**src/rtl/alu_pkg.sv**
```systemverilog
// Shared constants for the ALU issue controller: opcodes, flag bit positions, FSM encoding.
package alu_pkg;

    localparam logic [3:0] OP_ADD = 4'b0000;
    localparam logic [3:0] OP_SUB = 4'b0001;
    localparam logic [3:0] OP_INC = 4'b0010;
    localparam logic [3:0] OP_DEC = 4'b0011;
    localparam logic [3:0] OP_AND = 4'b0100;
    localparam logic [3:0] OP_OR  = 4'b0101;
    localparam logic [3:0] OP_XOR = 4'b0110;
    localparam logic [3:0] OP_NOT = 4'b0111;
    localparam logic [3:0] OP_SHL = 4'b1000;
    localparam logic [3:0] OP_SHR = 4'b1001;
    localparam logic [3:0] OP_ROL = 4'b1010;
    localparam logic [3:0] OP_ROR = 4'b1011;
    localparam logic [3:0] OP_CMP = 4'b1100;
    localparam logic [3:0] OP_PSA = 4'b1101;
    localparam logic [3:0] OP_PSB = 4'b1110;
    localparam logic [3:0] OP_NOP = 4'b1111;

    localparam int unsigned FLAG_W        = 8;
    localparam int unsigned FLAG_ZERO     = 0;
    localparam int unsigned FLAG_CARRY    = 1;
    localparam int unsigned FLAG_OVERFLOW = 2;
    localparam int unsigned FLAG_SIGN     = 3;
    localparam int unsigned FLAG_PARITY   = 4;
    localparam int unsigned FLAG_GT       = 5;
    localparam int unsigned FLAG_LT       = 6;
    localparam int unsigned FLAG_EQ       = 7;

    localparam logic [1:0] ST_IDLE = 2'd0;
    localparam logic [1:0] ST_EXEC = 2'd1;
    localparam logic [1:0] ST_RESP = 2'd2;

    // Width of one buffered request {opcode, a, b}.
    function automatic int unsigned req_width(int unsigned n);
        return 4 + 2 * n;
    endfunction

endpackage

```
**src/rtl/alu_issue_ctrl_if.sv**
```systemverilog
// Request and response channels of the ALU issue controller.
interface alu_issue_ctrl_if #(
    parameter int unsigned N = 8
) ();
    import alu_pkg::*;

    logic              req_valid;
    logic              req_ready;
    logic [3:0]        req_opcode;
    logic [N-1:0]      req_a;
    logic [N-1:0]      req_b;

    logic              rsp_valid;
    logic              rsp_ready;
    logic [3:0]        rsp_opcode;
    logic [N-1:0]      rsp_out;
    logic [FLAG_W-1:0] rsp_flags;

    // Command source / result consumer side.
    modport master (
        output req_valid, req_opcode, req_a, req_b,
        input  req_ready,
        input  rsp_valid, rsp_opcode, rsp_out, rsp_flags,
        output rsp_ready
    );

    // Controller side.
    modport slave (
        input  req_valid, req_opcode, req_a, req_b,
        output req_ready,
        output rsp_valid, rsp_opcode, rsp_out, rsp_flags,
        input  rsp_ready
    );

endinterface

```
**src/rtl/alu_req_fifo.sv**
```systemverilog
// Synchronous request FIFO; extra pointer MSB distinguishes full from empty.
module alu_req_fifo #(
    parameter int unsigned WIDTH = 20,
    parameter int unsigned DEPTH = 4
) (
    input  logic             clk,
    input  logic             rst,
    input  logic             push_i,
    input  logic [WIDTH-1:0] wdata_i,
    input  logic             pop_i,
    output logic [WIDTH-1:0] rdata_o,
    output logic             full_o,
    output logic             empty_o
);
    localparam int unsigned AW = $clog2(DEPTH);

    logic [AW:0]      wr_ptr_q, rd_ptr_q;
    logic [WIDTH-1:0] mem_q [DEPTH];
    logic             do_push, do_pop;

    assign empty_o = (wr_ptr_q == rd_ptr_q);
    assign full_o  = (wr_ptr_q[AW] != rd_ptr_q[AW]) &&
                     (wr_ptr_q[AW-1:0] == rd_ptr_q[AW-1:0]);
    // A pop never frees space for a push in the same cycle.
    assign do_push = push_i && !full_o;
    assign do_pop  = pop_i && !empty_o;
    assign rdata_o = mem_q[rd_ptr_q[AW-1:0]];

    always_ff @(posedge clk or posedge rst) begin
        if (rst) begin
            wr_ptr_q <= '0;
            rd_ptr_q <= '0;
        end else begin
            if (do_push) wr_ptr_q <= wr_ptr_q + {{AW{1'b0}}, 1'b1};
            if (do_pop)  rd_ptr_q <= rd_ptr_q + {{AW{1'b0}}, 1'b1};
        end
    end

    always_ff @(posedge clk) begin
        if (do_push) mem_q[wr_ptr_q[AW-1:0]] <= wdata_i;
    end

endmodule

```
**src/rtl/alu_issue_ctrl.sv**
```systemverilog
// Sequencing front-end for an external combinational ALU: queue, drive, settle, capture.
// Optional build macro ALU_ISSUE_STICKY_FLAGS_EN adds sticky overflow/carry flags.
module alu_issue_ctrl
    import alu_pkg::*;
#(
    parameter int unsigned N      = 8,
    parameter int unsigned DEPTH  = 4,
    parameter int unsigned SETTLE = 1,
    parameter int unsigned CNT_W  = 16
) (
    input  logic              clk,
    input  logic              rst,
    alu_issue_ctrl_if.slave   bus,
    output logic [3:0]        alu_opcode_o,
    output logic [N-1:0]      alu_a_o,
    output logic [N-1:0]      alu_b_o,
    input  logic [N-1:0]      alu_out_i,
    input  logic [FLAG_W-1:0] alu_flags_i,
    output logic              busy_o,
    output logic [CNT_W-1:0]  op_count_o
`ifdef ALU_ISSUE_STICKY_FLAGS_EN
    ,
    input  logic              sticky_clr_i,
    output logic [1:0]        sticky_flags_o
`endif
);
    localparam int unsigned REQ_W     = req_width(N);
    localparam logic [3:0]  SETTLE_M1 = 4'(SETTLE - 1);

    logic [REQ_W-1:0] head;
    logic             full, empty, pop;
    logic [3:0]       head_op;
    logic [N-1:0]     head_a, head_b;

    logic [1:0]        state_q, state_d;
    logic [3:0]        cnt_q, cnt_d;
    logic [3:0]        alu_op_q, alu_op_d;
    logic [N-1:0]      alu_a_q, alu_a_d, alu_b_q, alu_b_d;
    logic              rsp_valid_q, rsp_valid_d;
    logic [3:0]        rsp_op_q, rsp_op_d;
    logic [N-1:0]      rsp_out_q, rsp_out_d;
    logic [FLAG_W-1:0] rsp_flags_q, rsp_flags_d;
    logic [CNT_W-1:0]  op_count_q, op_count_d;
    logic              capture, handshake, dispatch;

    alu_req_fifo #(
        .WIDTH (REQ_W),
        .DEPTH (DEPTH)
    ) u_fifo (
        .clk     (clk),
        .rst     (rst),
        .push_i  (bus.req_valid),
        .wdata_i ({bus.req_opcode, bus.req_a, bus.req_b}),
        .pop_i   (pop),
        .rdata_o (head),
        .full_o  (full),
        .empty_o (empty)
    );

    assign head_op = head[REQ_W-1 -: 4];
    assign head_a  = head[2*N-1:N];
    assign head_b  = head[N-1:0];

    assign handshake = rsp_valid_q && bus.rsp_ready;

    always_comb begin
        state_d     = state_q;
        cnt_d       = cnt_q;
        alu_op_d    = alu_op_q;
        alu_a_d     = alu_a_q;
        alu_b_d     = alu_b_q;
        rsp_valid_d = rsp_valid_q;
        rsp_op_d    = rsp_op_q;
        rsp_out_d   = rsp_out_q;
        rsp_flags_d = rsp_flags_q;
        op_count_d  = op_count_q;
        pop         = 1'b0;
        capture     = 1'b0;
        dispatch    = 1'b0;

        unique case (state_q)
            ST_IDLE: dispatch = 1'b1;
            ST_EXEC: begin
                if (cnt_q == SETTLE_M1) begin
                    capture = 1'b1;
                    state_d = ST_RESP;
                end else begin
                    cnt_d = cnt_q + 4'd1;
                end
            end
            ST_RESP: dispatch = handshake;
            default: state_d = ST_IDLE;
        endcase

        // NOPs are dropped here and never reach the ALU or the response path.
        if (dispatch) begin
            if (empty) begin
                state_d = ST_IDLE;
            end else begin
                pop = 1'b1;
                if (head_op == OP_NOP) begin
                    state_d = ST_IDLE;
                end else begin
                    alu_op_d = head_op;
                    alu_a_d  = head_a;
                    alu_b_d  = head_b;
                    cnt_d    = 4'd0;
                    state_d  = ST_EXEC;
                end
            end
        end

        if (handshake) begin
            rsp_valid_d = 1'b0;
            op_count_d  = op_count_q + {{(CNT_W-1){1'b0}}, 1'b1};
        end

        if (capture) begin
            rsp_valid_d = 1'b1;
            rsp_op_d    = alu_op_q;
            rsp_out_d   = alu_out_i;
            rsp_flags_d = alu_flags_i;
        end
    end

    always_ff @(posedge clk or posedge rst) begin
        if (rst) begin
            state_q     <= ST_IDLE;
            cnt_q       <= '0;
            alu_op_q    <= OP_NOP;
            alu_a_q     <= '0;
            alu_b_q     <= '0;
            rsp_valid_q <= 1'b0;
            rsp_op_q    <= '0;
            rsp_out_q   <= '0;
            rsp_flags_q <= '0;
            op_count_q  <= '0;
        end else begin
            state_q     <= state_d;
            cnt_q       <= cnt_d;
            alu_op_q    <= alu_op_d;
            alu_a_q     <= alu_a_d;
            alu_b_q     <= alu_b_d;
            rsp_valid_q <= rsp_valid_d;
            rsp_op_q    <= rsp_op_d;
            rsp_out_q   <= rsp_out_d;
            rsp_flags_q <= rsp_flags_d;
            op_count_q  <= op_count_d;
        end
    end

    assign bus.req_ready  = !full;
    assign bus.rsp_valid  = rsp_valid_q;
    assign bus.rsp_opcode = rsp_op_q;
    assign bus.rsp_out    = rsp_out_q;
    assign bus.rsp_flags  = rsp_flags_q;
    assign alu_opcode_o   = alu_op_q;
    assign alu_a_o        = alu_a_q;
    assign alu_b_o        = alu_b_q;
    assign op_count_o     = op_count_q;
    assign busy_o         = (state_q != ST_IDLE) || !empty;

`ifdef ALU_ISSUE_STICKY_FLAGS_EN
    logic [1:0] sticky_q, sticky_d;

    // Clear first so a same-cycle capture still lands its flags.
    always_comb begin
        sticky_d = sticky_q;
        if (sticky_clr_i) sticky_d = 2'b00;
        if (capture) sticky_d = sticky_d | {alu_flags_i[FLAG_OVERFLOW], alu_flags_i[FLAG_CARRY]};
    end

    always_ff @(posedge clk or posedge rst) begin
        if (rst) sticky_q <= 2'b00;
        else     sticky_q <= sticky_d;
    end

    assign sticky_flags_o = sticky_q;
`endif

endmodule

```
**src/flat_wrapper.sv**
```systemverilog
// flat-port wrapper written by rule: the top's interface ports become plain ports
module alu_issue_ctrl_flat import alu_pkg::*;
#(
    parameter int unsigned N      = 8,
    parameter int unsigned DEPTH  = 4,
    parameter int unsigned SETTLE = 1,
    parameter int unsigned CNT_W  = 16
)
  (clk, rst, alu_opcode_o, alu_a_o, alu_b_o, alu_out_i, alu_flags_i, busy_o, op_count_o, bus_req_valid, bus_req_opcode, bus_req_a, bus_req_b, bus_req_ready, bus_rsp_valid, bus_rsp_opcode, bus_rsp_out, bus_rsp_flags, bus_rsp_ready);
  alu_issue_ctrl_if #(.N(N)) bus_i ();
  input  logic clk;
  input  logic rst;
  output logic [3:0] alu_opcode_o;
  output logic [N-1:0] alu_a_o;
  output logic [N-1:0] alu_b_o;
  input  logic [N-1:0] alu_out_i;
  input  logic [FLAG_W-1:0] alu_flags_i;
  output logic busy_o;
  output logic [CNT_W-1:0] op_count_o;
  input wire logic [$bits(bus_i.req_valid)-1:0] bus_req_valid;
  input wire logic [$bits(bus_i.req_opcode)-1:0] bus_req_opcode;
  input wire logic [$bits(bus_i.req_a)-1:0] bus_req_a;
  input wire logic [$bits(bus_i.req_b)-1:0] bus_req_b;
  output wire logic [$bits(bus_i.req_ready)-1:0] bus_req_ready;
  output wire logic [$bits(bus_i.rsp_valid)-1:0] bus_rsp_valid;
  output wire logic [$bits(bus_i.rsp_opcode)-1:0] bus_rsp_opcode;
  output wire logic [$bits(bus_i.rsp_out)-1:0] bus_rsp_out;
  output wire logic [$bits(bus_i.rsp_flags)-1:0] bus_rsp_flags;
  input wire logic [$bits(bus_i.rsp_ready)-1:0] bus_rsp_ready;
  assign bus_i.req_valid = bus_req_valid;
  assign bus_i.req_opcode = bus_req_opcode;
  assign bus_i.req_a = bus_req_a;
  assign bus_i.req_b = bus_req_b;
  assign bus_req_ready = bus_i.req_ready;
  assign bus_rsp_valid = bus_i.rsp_valid;
  assign bus_rsp_opcode = bus_i.rsp_opcode;
  assign bus_rsp_out = bus_i.rsp_out;
  assign bus_rsp_flags = bus_i.rsp_flags;
  assign bus_i.rsp_ready = bus_rsp_ready;
  alu_issue_ctrl #(.N(N), .DEPTH(DEPTH), .SETTLE(SETTLE), .CNT_W(CNT_W)) u_core (.clk(clk), .rst(rst), .bus(bus_i), .alu_opcode_o(alu_opcode_o), .alu_a_o(alu_a_o), .alu_b_o(alu_b_o), .alu_out_i(alu_out_i), .alu_flags_i(alu_flags_i), .busy_o(busy_o), .op_count_o(op_count_o));
endmodule
```
**config.mk**
```make
export PLATFORM = ihp-sg13g2
export DESIGN_NAME = alu_issue_ctrl_flat
export DESIGN_NICKNAME = d
export VERILOG_FILES = /design/src/rtl/alu_pkg.sv /design/src/rtl/alu_issue_ctrl_if.sv /design/src/rtl/alu_req_fifo.sv /design/src/rtl/alu_issue_ctrl.sv /design/src/flat_wrapper.sv
export SDC_FILE = /design/constraint.sdc
export NUM_CORES = 1
export LEC_CHECK = 0
export BUFFER_PORTS_ARGS = -buffer_cell sg13g2_buf_2
export CORE_MARGIN = 35
export CORE_UTILIZATION = 56
export DETAILED_ROUTE_END_ITERATION = 10
export GPL_ROUTABILITY_DRIVEN = 0
export PLACE_DENSITY = 0.81
export SLEW_MARGIN = 25
export SYNTH_ARGS = -nofsm -noshare
export SYNTH_HDL_FRONTEND = slang
export SYNTH_SLANG_ARGS = --single-unit
```
**constraint.sdc**
```tcl
create_clock -name clk -period 2.5 [get_ports clk]
set_input_delay 0.625 -clock clk [delete_from_list [all_inputs] [get_ports clk]]
set_output_delay 0.625 -clock clk [all_outputs]
set_load 0.05 [all_outputs]
```
# Word level (Yosys, flattened, before mapping)
# Memories as Yosys holds them, arrays and structs flattened.
# Cells that the tools add are included.
# op_classes
bitwise	2
reduce_logical	14
eq_ne	8
mux	19
addsub	4
# op_table
operator	count
4-bit 2-to-1 mux	5
16-bit by 1-bit adder with 16-bit output (second input constant)	1
1-bit 2-to-1 mux	9
3-bit by 1-bit adder with 3-bit output (second input constant)	2
2-bit 2-to-1 mux	3
4-bit by 1-bit adder with 4-bit output (second input constant)	1
4-bit == test (second input constant)	1
1-bit logical AND	4
4-bit logical NOT	1
2-bit case mux with 2 select lines	1
2-bit nonzero test	2
3-bit == test	1
3-bit by 1-bit != test with 1-bit output (second input constant)	1
3-bit AND reduction	1
2-bit by 1-bit == test with 1-bit output (second input constant)	1
2-bit == test	1
2-bit == test (second input constant)	1
1-bit logical NOT	2
2-bit logical NOT	1
2-bit by 1-bit != test with 1-bit output (second input constant)	1
1-bit NOT	2
1-bit case mux with 2 select lines	1
2-bit AND reduction	1
2-bit OR reduction	1
2 further kinds	2
# totals
inputBits	40
output_inout_bits	59
reg_bits	69
ramBits	80
n_memories	1
# memory_table
memory	depth	width	rd	rd_clocked_by_memory_dff	wr	line	text
u_core.u_fifo.mem_q	4	20	1	0	1	alu_req_fifo.sv:18	logic [WIDTH-1:0] mem_q [DEPTH];

# Longest topological paths before layout
# Gate-level depths: netlist of the first run.
# logic_depth
depth_word	6
mapped_depth	8

# Modules after synthesis
# Synthesis of the first run repeated with hierarchy kept, for this count alone.
# hier_totals
hier_cells	422
area_unflattened_um2	11601.3
# by_module_without_submodules
mod	cells_per_inst	area_per_inst_um2	seq_area_each_um2	instances
alu_req_fifo	232	6967.3	4213.0	1
alu_issue_ctrl	190	4634.0	3086.3	1

# Worst setup path before layout of the first run
# OpenSTA, ideal clock, no wires.
# synth_timing
kind	register to output
from	register u_core.u_fifo.rd_ptr_q[0]
to	output busy_o
path_buffers	2
required_ps	1875
stages_incl_launch_ff	6
t_arrival_ps	808
slack_ps	1067
cell_sequence	dfrbpq_1 buf_8 xnor2_1 nand3b_1 buf_1 or3_1
# synth_between
elab_chain_len	3
# synth_rtl
item	line	text
from (decl)	alu_req_fifo.sv:17	logic [AW:0] wr_ptr_q, rd_ptr_q;
from (signal assigned)	alu_req_fifo.sv:35	if (do_pop) rd_ptr_q <= rd_ptr_q + {{AW{1'b0}}, 1'b1};
3-bit == test	alu_req_fifo.sv:21	assign empty_o = (wr_ptr_q == rd_ptr_q);
1-bit logical NOT	alu_issue_ctrl.sv:161	assign busy_o = (state_q != ST_IDLE) || !empty;
1-bit logical OR	alu_issue_ctrl.sv:161	
to (decl)	flat_wrapper.sv:18	output logic busy_o;
# Every way passes these cells.

# Worst setup path after layout of the first run
# Ends and elaborated chain as after synthesis.

==> results by group, run 1 <==
Run status
  – Status: finished with violations
  – Failing checks: max-fanout violations

Timing
  – Final setup viols: 0
  – Clk_skew: 0.00505 ns
  – Worst-margin pin slew: 0.671 ns
  – Final Cycle Share: 82.7%
  – Final Hold Fails: 0
  – Final Critical Period: 2.07 ns
  – Setup TNS Final: 0 ns
  – Final max-slew violation count: 0
  – Max-fanout violation count: 1
  – RSZ-0062 raised after global routing: no
  – Slew Limit Headroom: 73.2%
  – F_max: 0.484 GHz

Power and ir drop
  – Flop pwr share: 47.1%
  – Overall Power: 11.1 mW
  – P_sw: 2.82 mW
  – Leak pwr: 473 nW
  – Net Sw Frac: 25.4%
  – Maximum VDD drop: 7320 µV
  – Comb power frac: 28.4%
  – Clk pwr share: 24.5%
  – PD cells: 761 nW/µm²
  – Internal power: 8.26 mW

Setup path
  – Startpoint Class: flip-flop
  – FF-to-FF End: u_core.alu_a_o[5]
  – CP arrival: 1.44 ns
  – Crit. End Element: primary output
  – Critical Path Fanout Max: 8
  – CP peak stage delay: 0.31 ns
  – Critical path data required time: 1.88 ns
  – CP Cell Sequence: xnor2_1 > nand3b_1 > or3_1 > buf_2
  – R2R Path Start: u_core.u_fifo.rd_ptr_q[0]
  – Slowest-stage cell, CP: dfrbpq_1
  – Critical path launch point: u_core.u_fifo.rd_ptr_q[0]
  – Critical path class: reg -> out
  – R2r setup slk: 0.66 ns
  – FF-to-FF path depth: 6
  – End of the critical path: busy_o

Floorplanning
  – TAP cells: 0
  – Starting Density: 57.7%
  – Die width: 214 µm
  – DIE AREA: 45,700 µm²
  – Core box area: 20,100 µm²
  – Row count: 37
  – Die H: 214 µm
  – # IOs: 99

Global route
  – Largest net degree at the start of global routing: 17
  – GRT Overall Usage: 6.09%
  – Antenna violations before repair: 0
  – Vias in the first global route: 4,333
  – Gr ovfl total: 0
  – First-pass GRT wire length: 31.5 mm

Route
  – Post-DR wirelength/cell: 31.3 µm
  – Drt total wl: 20.8 mm
  – Metal4 Wirelength: 168 µm
  – WL Metal2: 11.0 mm
  – Metal3 wire length: 9.60 mm
  – DR iter-0 viols: 174
  – ANT nets after route: 0
  – DR vias: 3,899
  – Drt pass-1 iters: 4
  – Remaining DRCs: 0
  – Via density: 5.86

Hold path
  – Worst Hold Launch: u_core.op_count_o[15]
  – Hold Crit Class: reg -> reg

Clock tree
  – Total CTS buffers: 49
  – Clock slew at reported path FFs: 0.02 ns
  – Clk Latency, worst-skew pair: 0.37 ns
  – Num Clock Sinks: 149
  – H-tree Lvls: 5
  – # hold bufs at CTS: 0
  – Setup bufs post-CTS: 0
  – Clock Tree Buf Depth: 3
  – CTS root buf: buf_8
  – Cts repair resizes: 0
  – CTS tree: done

Finish
  – Ratio of cells with drive above 1 in the final layout: 23.0%
  – P&R area growth vs syn: 25.6%
  – Core Util, Final: 72.5%
  – FILL cells: 785
  – Inserted Diodes: 0
  – Final #Nets: 696

Run
  – Max cap viols: 0

Synth
  – #FFs+latches synth: 149
  – Netlist cell types: 31
  – Mapped cell area: 11,600 µm²
  – Ys Warns: 1
  – Seq/Total Area, Yosys: 63.0%
  – Cells after Synth: 414
  – Synthesized area per cell: 28.0 µm²

Placed design
  – Post-DP HPWL: 15.9 mm
  – Port bufs: 98
## cells in the final DEF, fill, tap and decap left out, types with 2 or more instances in the layout
| cell | Yosys | layout |
|---|---|---|
| dfrbpq_1 | 149 | 149 |
| mux2_1 | 115 | 115 |
| buf_2 | 6 | 99 |
| tiehi | 1 | 80 |
| buf_1 | 3 | 35 |
| buf_8 | 6 | 33 |
| inv_1 | 15 | 26 |
| xnor2_1 | 24 | 24 |
| mux4_1 | 20 | 20 |
| buf_16 | 0 | 16 |
| nand2_1 | 13 | 13 |
| nand4_1 | 10 | 10 |
| nand3_1 | 8 | 8 |
| o21ai_1 | 7 | 7 |
| xor2_1 | 4 | 4 |
| and2_1 | 4 | 4 |
| nor3_1 | 3 | 3 |
| nor2_1 | 3 | 3 |
| a21o_1 | 2 | 2 |
| nor4_2 | 2 | 2 |
| and3_1 | 2 | 2 |
## critical path: cells and delay by family (launching register included)
family | cells | cell delay (ns)
buffers and inverters | 1 | 0.15
and+or+nand+nor | 2 | 0.46
DFF | 1 | 0.31
xor gates and xnor gates | 1 | 0.15
## through the flow
step,cells,worst slack [ns],instance area (µm²),hold slack [ns]
6_report,665,0.432,14600,0.282
5_1_grt,665,0.349,14600,0.290
4_1_cts,665,0.420,14600,0.283
3_5_place_dp,605,0.629,13000,0.273
3_3_place_gp,605,0.640,13000,0.272
2_1_floorplan,493,0.463,12200,0.268
## power by group through the flow
stage	combinational, mW	clock, mW	sequential (mW)
6_report	3.15	2.72	5.21
4_1_cts	3.19	2.74	5.23
3_5_place_dp	3.16	0	5.25
2_1_floorplan	2.06	0	5.62
3_3_place_gp	3.11	0	5.21
5_1_grt	3.37	2.84	5.30
## metal layers
metal / vias up / share of wire (%) / GRT usage [%]
Metal5: - / 0 / 0
Metal4: 0 / 0.81 / 0
Metal3: 42 / 46 / 10.0
Metal2: 1816 / 53 / 14.8
Metal1: 2041 / - / -
## final cells by class
cell class	instances	area, µm²	area share, %
flip-flops and latches	149	7300	50.1
multi-input cells	226	3880	26.6
inverters	16	88.9	0.611
tie cells	80	581	3.99
repair buffers	134	1150	7.91
clock inverters	11	59.9	0.411
clock buffers	49	1500	10.3
## cells in the mapped netlist, drive strengths merged
| master | n | area share, % |
|---|---|---|
| and4 | 1 | 0.13 |
| nor3 | 3 | 0.23 |
| nor2b | 1 | 0.078 |
| nand3 | 8 | 0.63 |
| a21oi | 1 | 0.078 |
| dfrbpq | 149 | 63 |
| nand4 | 10 | 0.94 |
| inv | 16 | 0.77 |
| a21o | 2 | 0.22 |
| nand2 | 14 | 0.91 |
| xnor2 | 24 | 3.0 |
| nand3b | 1 | 0.11 |
| buf | 22 | 2.8 |
| mux4 | 20 | 6.6 |
| mux2 | 115 | 18 |
| o21ai | 7 | 0.55 |
| and3 | 3 | 0.33 |
| nor4 | 3 | 0.47 |
| and2 | 4 | 0.31 |
| nor2 | 3 | 0.19 |
| or3 | 1 | 0.11 |
| tiehi | 1 | 0.063 |
| xor2 | 4 | 0.50 |
| nand2b | 1 | 0.078 |
## worst min path at each step
stage,end,slack (ns),cells after the start
after floorplan,u_core.u_fifo.rd_ptr_q[2],0.27,1
after global placement,u_core.bus.rsp_opcode[3],0.27,2
after detailed placement,u_core.op_count_o[15],0.27,1
after CTS,u_core.op_count_o[15],0.28,1
after global routing,u_core.op_count_o[15],0.29,1
final,u_core.op_count_o[15],0.28,1
## logic make-up after synthesis
group | after synthesis | share of synthesized area, %
DFF | 149 | 63.0
muxes | 135 | 24.6
and+or+nand+nor | 53 | 4.51
buffers and inverters | 38 | 3.52
xor gates and xnor gates | 28 | 3.51
AOI/OAI and AO/OA | 10 | 0.845
other | 1 | 0.0626
## flip-flops by register name, summed over array words and instances (netlist names)
name                    flops
u_core.alu_opcode_o         4
u_core.u_fifo.mem_q        80
u_core.cnt_q                4
u_core.u_fifo.rd_ptr_q      3
u_core.bus.rsp_out          8
u_core.bus.rsp_flags        8
u_core.u_fifo.wr_ptr_q      3
u_core.op_count_o          16
u_core.state_q              2
u_core.alu_b_o              8
u_core.alu_a_o              8
u_core.bus.rsp_opcode       4
u_core.bus.rsp_valid        1
No activity file was read; power rests on OpenSTA's default activity.
==> run 2: changes to the inputs <==
==> constraint.sdc (replaced) <==
create_clock -name clk -period 2.13 [get_ports clk]
set_input_delay 0.5325 -clock clk [delete_from_list [all_inputs] [get_ports clk]]
set_output_delay 0.5325 -clock clk [all_outputs]
set_load 0.05 [all_outputs]
==> run 2 against run 1 <==
  * Non-clock buffer count up 5
  * Wire length is 1.9% lower
  * Combinational power is 17% higher
  * Critical endpoint unchanged
  * The run still ends with max-fanout violations unresolved
  * Sequential cell count unchanged
==> results by group, run 2 (same netlist as run 1, synthesis figures left out) <==
Finish
  – Most common cell after layout, fill and taps aside: dfrbpq_1
  – Core Util, Final: 72.7% (+0.19 points)
  – Final #Nets: 701 (+0.72%)
  – FILL cells: 764 (-2.7%)
  – Post-Layout Cell Count: 670 (+0.75%)
  – Inserted Diodes: 0 (unchanged)
  – P&R area growth vs syn: 26.0%
  – Ratio of cells with drive above 1 in the final layout: 23.0% (about the same)
  – Largest register FFs: 80 (unchanged)
  – Most frequent cells in the layout: dfrbpq_1 (149), mux2_1 (115), buf_2 (100)

Timing
  – Max-fanout violation count: 1 (unchanged)
  – RSZ-0062 raised after global routing: no
  – F_max: 0.536 GHz
  – Clk_skew: 0.00813 ns (+0.00308 ns)
  – Worst-margin pin slew: 0.440 ns (-0.232 ns)
  – Final Cycle Share: 87.7%
  – Slew Limit Headroom: 82.5% (+9.2 points)
  – Final max-slew violation count: 0 (unchanged)
  – Final Hold Fails: 0 (unchanged)
  – Final Critical Period: 1.87 ns
  – Setup TNS Final: 0 ns (unchanged)
  – Final setup viols: 0 (unchanged)
  – Worst hold slack: 0.282 ns (-0.000357 ns)

Global route
  – First-pass GRT wire length: 30.7 mm (-2.5%)
  – Gr ovfl total: 0 (unchanged)
  – Antenna violations before repair: 0 (unchanged)
  – Largest net degree at the start of global routing: 17 (unchanged)
  – GRT Overall Usage: 5.94% (-0.15 points)
  – Vias in the first global route: 4,290 (-0.99%)

Route
  – ANT nets after route: 0 (unchanged)
  – DR vias: 3,861 (-0.97%)
  – DR iter-0 viols: 173 (-0.57%)
  – Via density: 5.76 (-1.7%)
  – Drt total wl: 20.4 mm (-1.9%)
  – Post-DR wirelength/cell: 30.5 µm (-2.6%)
  – Remaining DRCs: 0 (unchanged)
  – Drt pass-1 iters: 4 (unchanged)

Run status
  – Status: finished with violations
  – Failing checks: max-fanout violations

Setup path
  – CP peak stage delay: 0.28 ns (-0.03 ns)
  – Critical path class: reg -> out
  – Critical Path Fanout Max: 6 (-2)
  – End of the critical path: busy_o
  – R2r setup slk: 0.57 ns (-0.09 ns)
  – WP depth: 4 (unchanged)
  – Crit. End Element: primary output
  – Startpoint Class: flip-flop
  – WP buf/inv: 1 (unchanged)
  – FF-to-FF End: u_core.u_fifo.mem_q[3][13]
  – Critical path data required time: 1.60 ns (-0.28 ns)
  – Delay-heaviest family, CP: simple AND/OR/NAND/NOR gates
  – FF-to-FF path depth: 6 (unchanged)
  – R2R Path Start: u_core.u_fifo.rd_ptr_q[0]
  – CP arrival: 1.33 ns (-0.11 ns)
  – Slowest-stage cell, CP: dfrbpq_1
  – Critical path launch point: u_core.u_fifo.rd_ptr_q[0]
  – CP Cell Sequence: xnor2_1 > nand3b_1 > or3_1 > buf_2

Floorplanning
  – Core box area: 20,100 µm² (unchanged)
  – Starting Density: 57.7% (unchanged)
  – # IOs: 99 (unchanged)
  – Die width: 214 µm (unchanged)
  – Row count: 37 (unchanged)
  – Die H: 214 µm (unchanged)
  – TAP cells: 0 (unchanged)
  – DIE AREA: 45,700 µm² (unchanged)

Power and ir drop
  – Leak pwr: 475 nW (+0.55%)
  – PD cells: 889 nW/µm² (+17%)
  – Maximum VDD drop: 10,300 µV (+41%)

Clock tree
  – Total CTS buffers: 49 (unchanged)
  – Num Clock Sinks: 149 (unchanged)
  – Clock slew at reported path FFs: 0.02 ns (about the same)
  – CTS root buf: buf_8
  – Clock Tree Buf Depth: 3 (unchanged)
  – # hold bufs at CTS: 0 (unchanged)
  – Clk Latency, worst-skew pair: 0.36 ns (about the same)
  – Setup bufs post-CTS: 0 (unchanged)
  – Cts repair resizes: 0 (unchanged)
  – H-tree Lvls: 5 (unchanged)
  – CTS tree: done

Placed design
  – Port bufs: 98 (unchanged)
  – Placed cells: 610 (+0.83%)
  – Post-DP HPWL: 15.8 mm (-0.36%)

Hold path
  – Hold Crit Class: reg -> reg

Run
  – Max cap viols: 0 (unchanged)
## run 2: power by group
group | switching (mW) | internal [mW]
registers | 0.492 | 5.60
logic | 1.84 | 1.86
clock network | 0.945 | 2.24
## run 2: metal layers
metal   wire (µm)  track usage [%]  vias to the layer above  part of all wire, %
Metal1          -                -                     2038                    -
Metal2      10800             14.2                     1805                   53
Metal3       9480             9.97                       18                   46
Metal4        102                0                        0                 0.50
Metal5          0                0                        -                    0
## run 2: how the worst min path moves through the flow
stage	startpoint	end	slack (ns)	cells after the start
floorplan	u_core.u_fifo.rd_ptr_q[2]	u_core.u_fifo.rd_ptr_q[2]	0.27	1
global placement	u_core.op_count_o[15]	u_core.op_count_o[15]	0.27	1
detailed placement	u_core.op_count_o[15]	u_core.op_count_o[15]	0.27	1
CTS	u_core.op_count_o[15]	u_core.op_count_o[15]	0.28	1
global route	u_core.u_fifo.wr_ptr_q[2]	u_core.u_fifo.wr_ptr_q[2]	0.30	1
finish	u_core.op_count_o[15]	u_core.op_count_o[15]	0.28	1
## run 2: layout make-up
cell class | count | area [µm²] | share of cell area (%)
clock buffers | 49 | 1500 | 10.3
clock inverters | 11 | 59.9 | 0.410
inverters | 16 | 88.9 | 0.609
multi-input cells | 226 | 3880 | 26.5
flip-flops and latches | 149 | 7300 | 50.0
tie cells | 80 | 581 | 3.98
repair buffers | 139 | 1190 | 8.15
## run 2: stage by stage
step | power (mW) | setup WS [ns] | cell area (µm²)
2_1_floorplan | 9.02 | 0.185 | 12200
6_report | 13.0 | 0.263 | 14600
3_3_place_gp | 9.74 | 0.514 | 13000
4_1_cts | 13.1 | 0.236 | 14600
5_1_grt | 13.5 | 0.144 | 14600
3_5_place_dp | 9.87 | 0.468 | 13000
==> run 3: changes to the inputs <==
--- a/config.mk
+++ b/config.mk
@@ -5,7 +5,7 @@
 export SDC_FILE = /design/constraint.sdc
 export NUM_CORES = 1
 export LEC_CHECK = 0
-export BUFFER_PORTS_ARGS = -buffer_cell sg13g2_buf_2
+export BUFFER_PORTS_ARGS = -buffer_cell sg13g2_buf_1
 export CORE_MARGIN = 35
 export CORE_UTILIZATION = 56
 export DETAILED_ROUTE_END_ITERATION = 10
==> run 3 against run 2 <==
  * The run still ends with max-fanout violations unresolved
  * Global-route usage rose by 0.12 points
  * Sequential power is essentially flat
  * Register-to-register slack got worse by 0.04 ns
  * Clock power about the same
  * Power is 0.18% lower
  * Combinational power fell by 1%
  * Non-clock buffer count down 1
  * Sequential cell count did not move
  * Utilization is 0.58 points lower
  * Hold slack better by 0.0063 ns
  * Via count down 0.26%
  * Design area is 0.80% lower
  * Critical path type unchanged
  * Critical endpoint unchanged
  * Largest power group unchanged
  * Highest routed layer unchanged
==> results by group, run 3 (same netlist as run 1, synthesis figures left out) <==
Route
  – Post-DR wirelength/cell: 30.6 µm (+0.43%)
  – Drt pass-1 iters: 4 (unchanged)
  – Top sig layer: Metal4
  – WL Metal2: 11.1 mm (+2.5%)
  – DR vias: 3,851 (-0.26%)
  – Metal4 Wirelength: 112 µm (+9.8%)
  – Drt total wl: 20.5 mm (+0.28%)
  – DR iter-0 viols: 160 (-7.5%)
  – Via density: 5.76 (-0.11%)
  – Metal3 wire length: 9.25 mm (-2.3%)
  – Remaining DRCs: 0 (unchanged)
  – ANT nets after route: 0 (unchanged)

Finish
  – Core Util, Final: 72.2% (-0.58 points)
  – Multi-input combinational cell area: 3880 µm² (unchanged)
  – Reg area: 7300 µm² (about the same)
  – P&R area growth vs syn: 25.0%
  – Fin area: 14,500 µm² (-0.80%)
  – Largest register FFs: 80 (unchanged)
  – Inserted Diodes: 0 (unchanged)
  – Most frequent cells in the layout: dfrbpq_1 (148), buf_1 (129), mux2_1 (115)
  – Most common cell after layout, fill and taps aside: dfrbpq_1
  – FILL cells: 771 (+0.92%)
  – Ratio of cells with drive above 1 in the final layout: 9.57% (-13 points)
  – Post-Layout Cell Count: 669 (-0.15%)
  – Final #Nets: 700 (-0.14%)

Global route
  – Vias in the first global route: 4,319 (+0.68%)
  – First-pass GRT wire length: 31.4 mm (+2.4%)
  – Gr ovfl total: 0 (unchanged)
  – GRT Overall Usage: 6.06% (+0.12 points)
  – Antenna violations before repair: 0 (unchanged)
  – Largest net degree at the start of global routing: 17 (unchanged)

Floorplanning
  – Core box area: 20,100 µm² (unchanged)
  – Starting Density: 57.7% (unchanged)
  – Die H: 214 µm (unchanged)
  – Row count: 37 (unchanged)
  – # IOs: 99 (unchanged)
  – Die width: 214 µm (unchanged)
  – DIE AREA: 45,700 µm² (unchanged)
  – TAP cells: 0 (unchanged)

Clock tree
  – CTS tree: done
  – Num Clock Sinks: 149 (unchanged)
  – Total CTS buffers: 49 (unchanged)
  – Clock Tree Buf Depth: 3 (unchanged)
  – CTS root buf: buf_8
  – Clk Latency, worst-skew pair: 0.37 ns (about the same)
  – H-tree Lvls: 5 (unchanged)
  – Clock slew at reported path FFs: 0.02 ns (about the same)

Timing
  – Max-fanout violation count: 1 (unchanged)
  – RSZ-0062 raised after global routing: no
  – Worst hold slack: 0.288 ns (+0.00629 ns)
  – F_max: 0.528 GHz (-1.5%)
  – Slew Limit Headroom: 78.5% (-3.9 points)
  – Clk_skew: 0.00836 ns (+0.000232 ns)
  – Final Cycle Share: 89.0% (+1.3 points)
  – Final WS setup: 0.235 ns (-0.0277 ns)
  – Final setup viols: 0 (unchanged)
  – Final max-slew violation count: 0 (unchanged)
  – Setup TNS Final: 0 ns (unchanged)
  – Final Critical Period: 1.89 ns (+0.0277 ns)
  – Worst-margin pin slew: 0.538 ns (+0.0988 ns)
  – Final Hold Fails: 0 (unchanged)

Setup path
  – Critical path data required time: 1.60 ns (about the same)
  – Startpoint Class: flip-flop
  – Critical Path Fanout Max: 8 (+2)
  – FF-to-FF End: u_core.u_fifo.mem_q[3][6]
  – Crit. End Element: primary output
  – FF-to-FF path depth: 6 (unchanged)
  – R2r setup slk: 0.53 ns (-0.04 ns)
  – R2R Path Start: u_core.u_fifo.rd_ptr_q[0]
  – CP arrival: 1.36 ns (+0.03 ns)
  – Critical path class: reg -> out

Placed design
  – Placed cells: 609 (-0.16%)
  – Placed Area: 12,900 µm² (-0.90%)
  – Pre-CTS setup slack: 0.385 ns (-0.0836 ns)
  – Port bufs: 98 (unchanged)
  – Post-DP HPWL: 15.9 mm (about the same)

Power and ir drop
  – Maximum VDD drop: 11,400 µV (+10%)
  – PD cells: 894 nW/µm² (+0.62%)
  – Leak pwr: 475 nW (about the same)
  – Overall Power: 13.0 mW (-0.18%)

Hold path
  – Hold EP: u_core.bus.rsp_opcode[3]
  – Hold Crit Class: reg -> reg
  – WHS Path Cells: 2 (+1)
  – Worst Hold Launch: u_core.bus.rsp_opcode[3]

Run
  – Max cap viols: 0 (unchanged)

Run status
  – Failing checks: max-fanout violations
  – Status: finished with violations
-- run 3: cell count changes in the layout (fill, tap and decap cells not counted) --
cell,change
buf_4,+2
buf_1,+90
buf_2,-96
dfrbpq_1,-1
dfrbpq_2,+1
buf_8,+3
-- run 3: worst max path at each step --
stage	cells after the start	end	slack [ns]	start
floorplan	1	u_core.alu_a_o[0]	0.19	rst
global placement	7	u_core.alu_b_o[2]	0.44	bus_rsp_ready
detailed placement	7	u_core.alu_b_o[2]	0.38	bus_rsp_ready
CTS	4	busy_o	0.06	u_core.u_fifo.rd_ptr_q[0]
global route	4	busy_o	0.11	u_core.u_fifo.rd_ptr_q[0]
finish	4	busy_o	0.24	u_core.u_fifo.rd_ptr_q[0]
-- run 3: layout make-up --
| class | count | area share, % |
|---|---|---|
| Inverter | 16 | 0.614 |
| Tie cell | 80 | 4.01 |
| Multi-Input combinational cell | 226 | 26.8 |
| Timing Repair Buffer | 138 | 7.40 |
| Clock inverter | 11 | 0.413 |
| Clock buffer | 49 | 10.4 |
| Sequential cell | 149 | 50.4 |
-- run 3: critical path, stage by stage, from the launching register on --
cell	delay, ns
dfrbpq_2	0.29
xnor2_1	0.14
nand3b_1	0.24
or3_1	0.21
buf_8	0.10
-- run 3: power breakdown --
group          internal, mW  switching (mW)
logic                  1.81            1.84
registers              5.61           0.512
clock network          2.24           0.947
-- run 3: per-layer routing --
layer	vias to the layer above	track usage [%]
Metal4	0	0
Metal3	24	9.88
Metal1	2046	-
Metal5	-	0
Metal2	1781	14.9
-- run 3: what timing repair did --
item                                    in CTS  in global routing
hold endpoints to repair                     0                  0
hold buffers                                 0                  0
gates resized for setup                      0                  1
endpoints found under the setup margin       0                  1
setup buffers                                0                  0
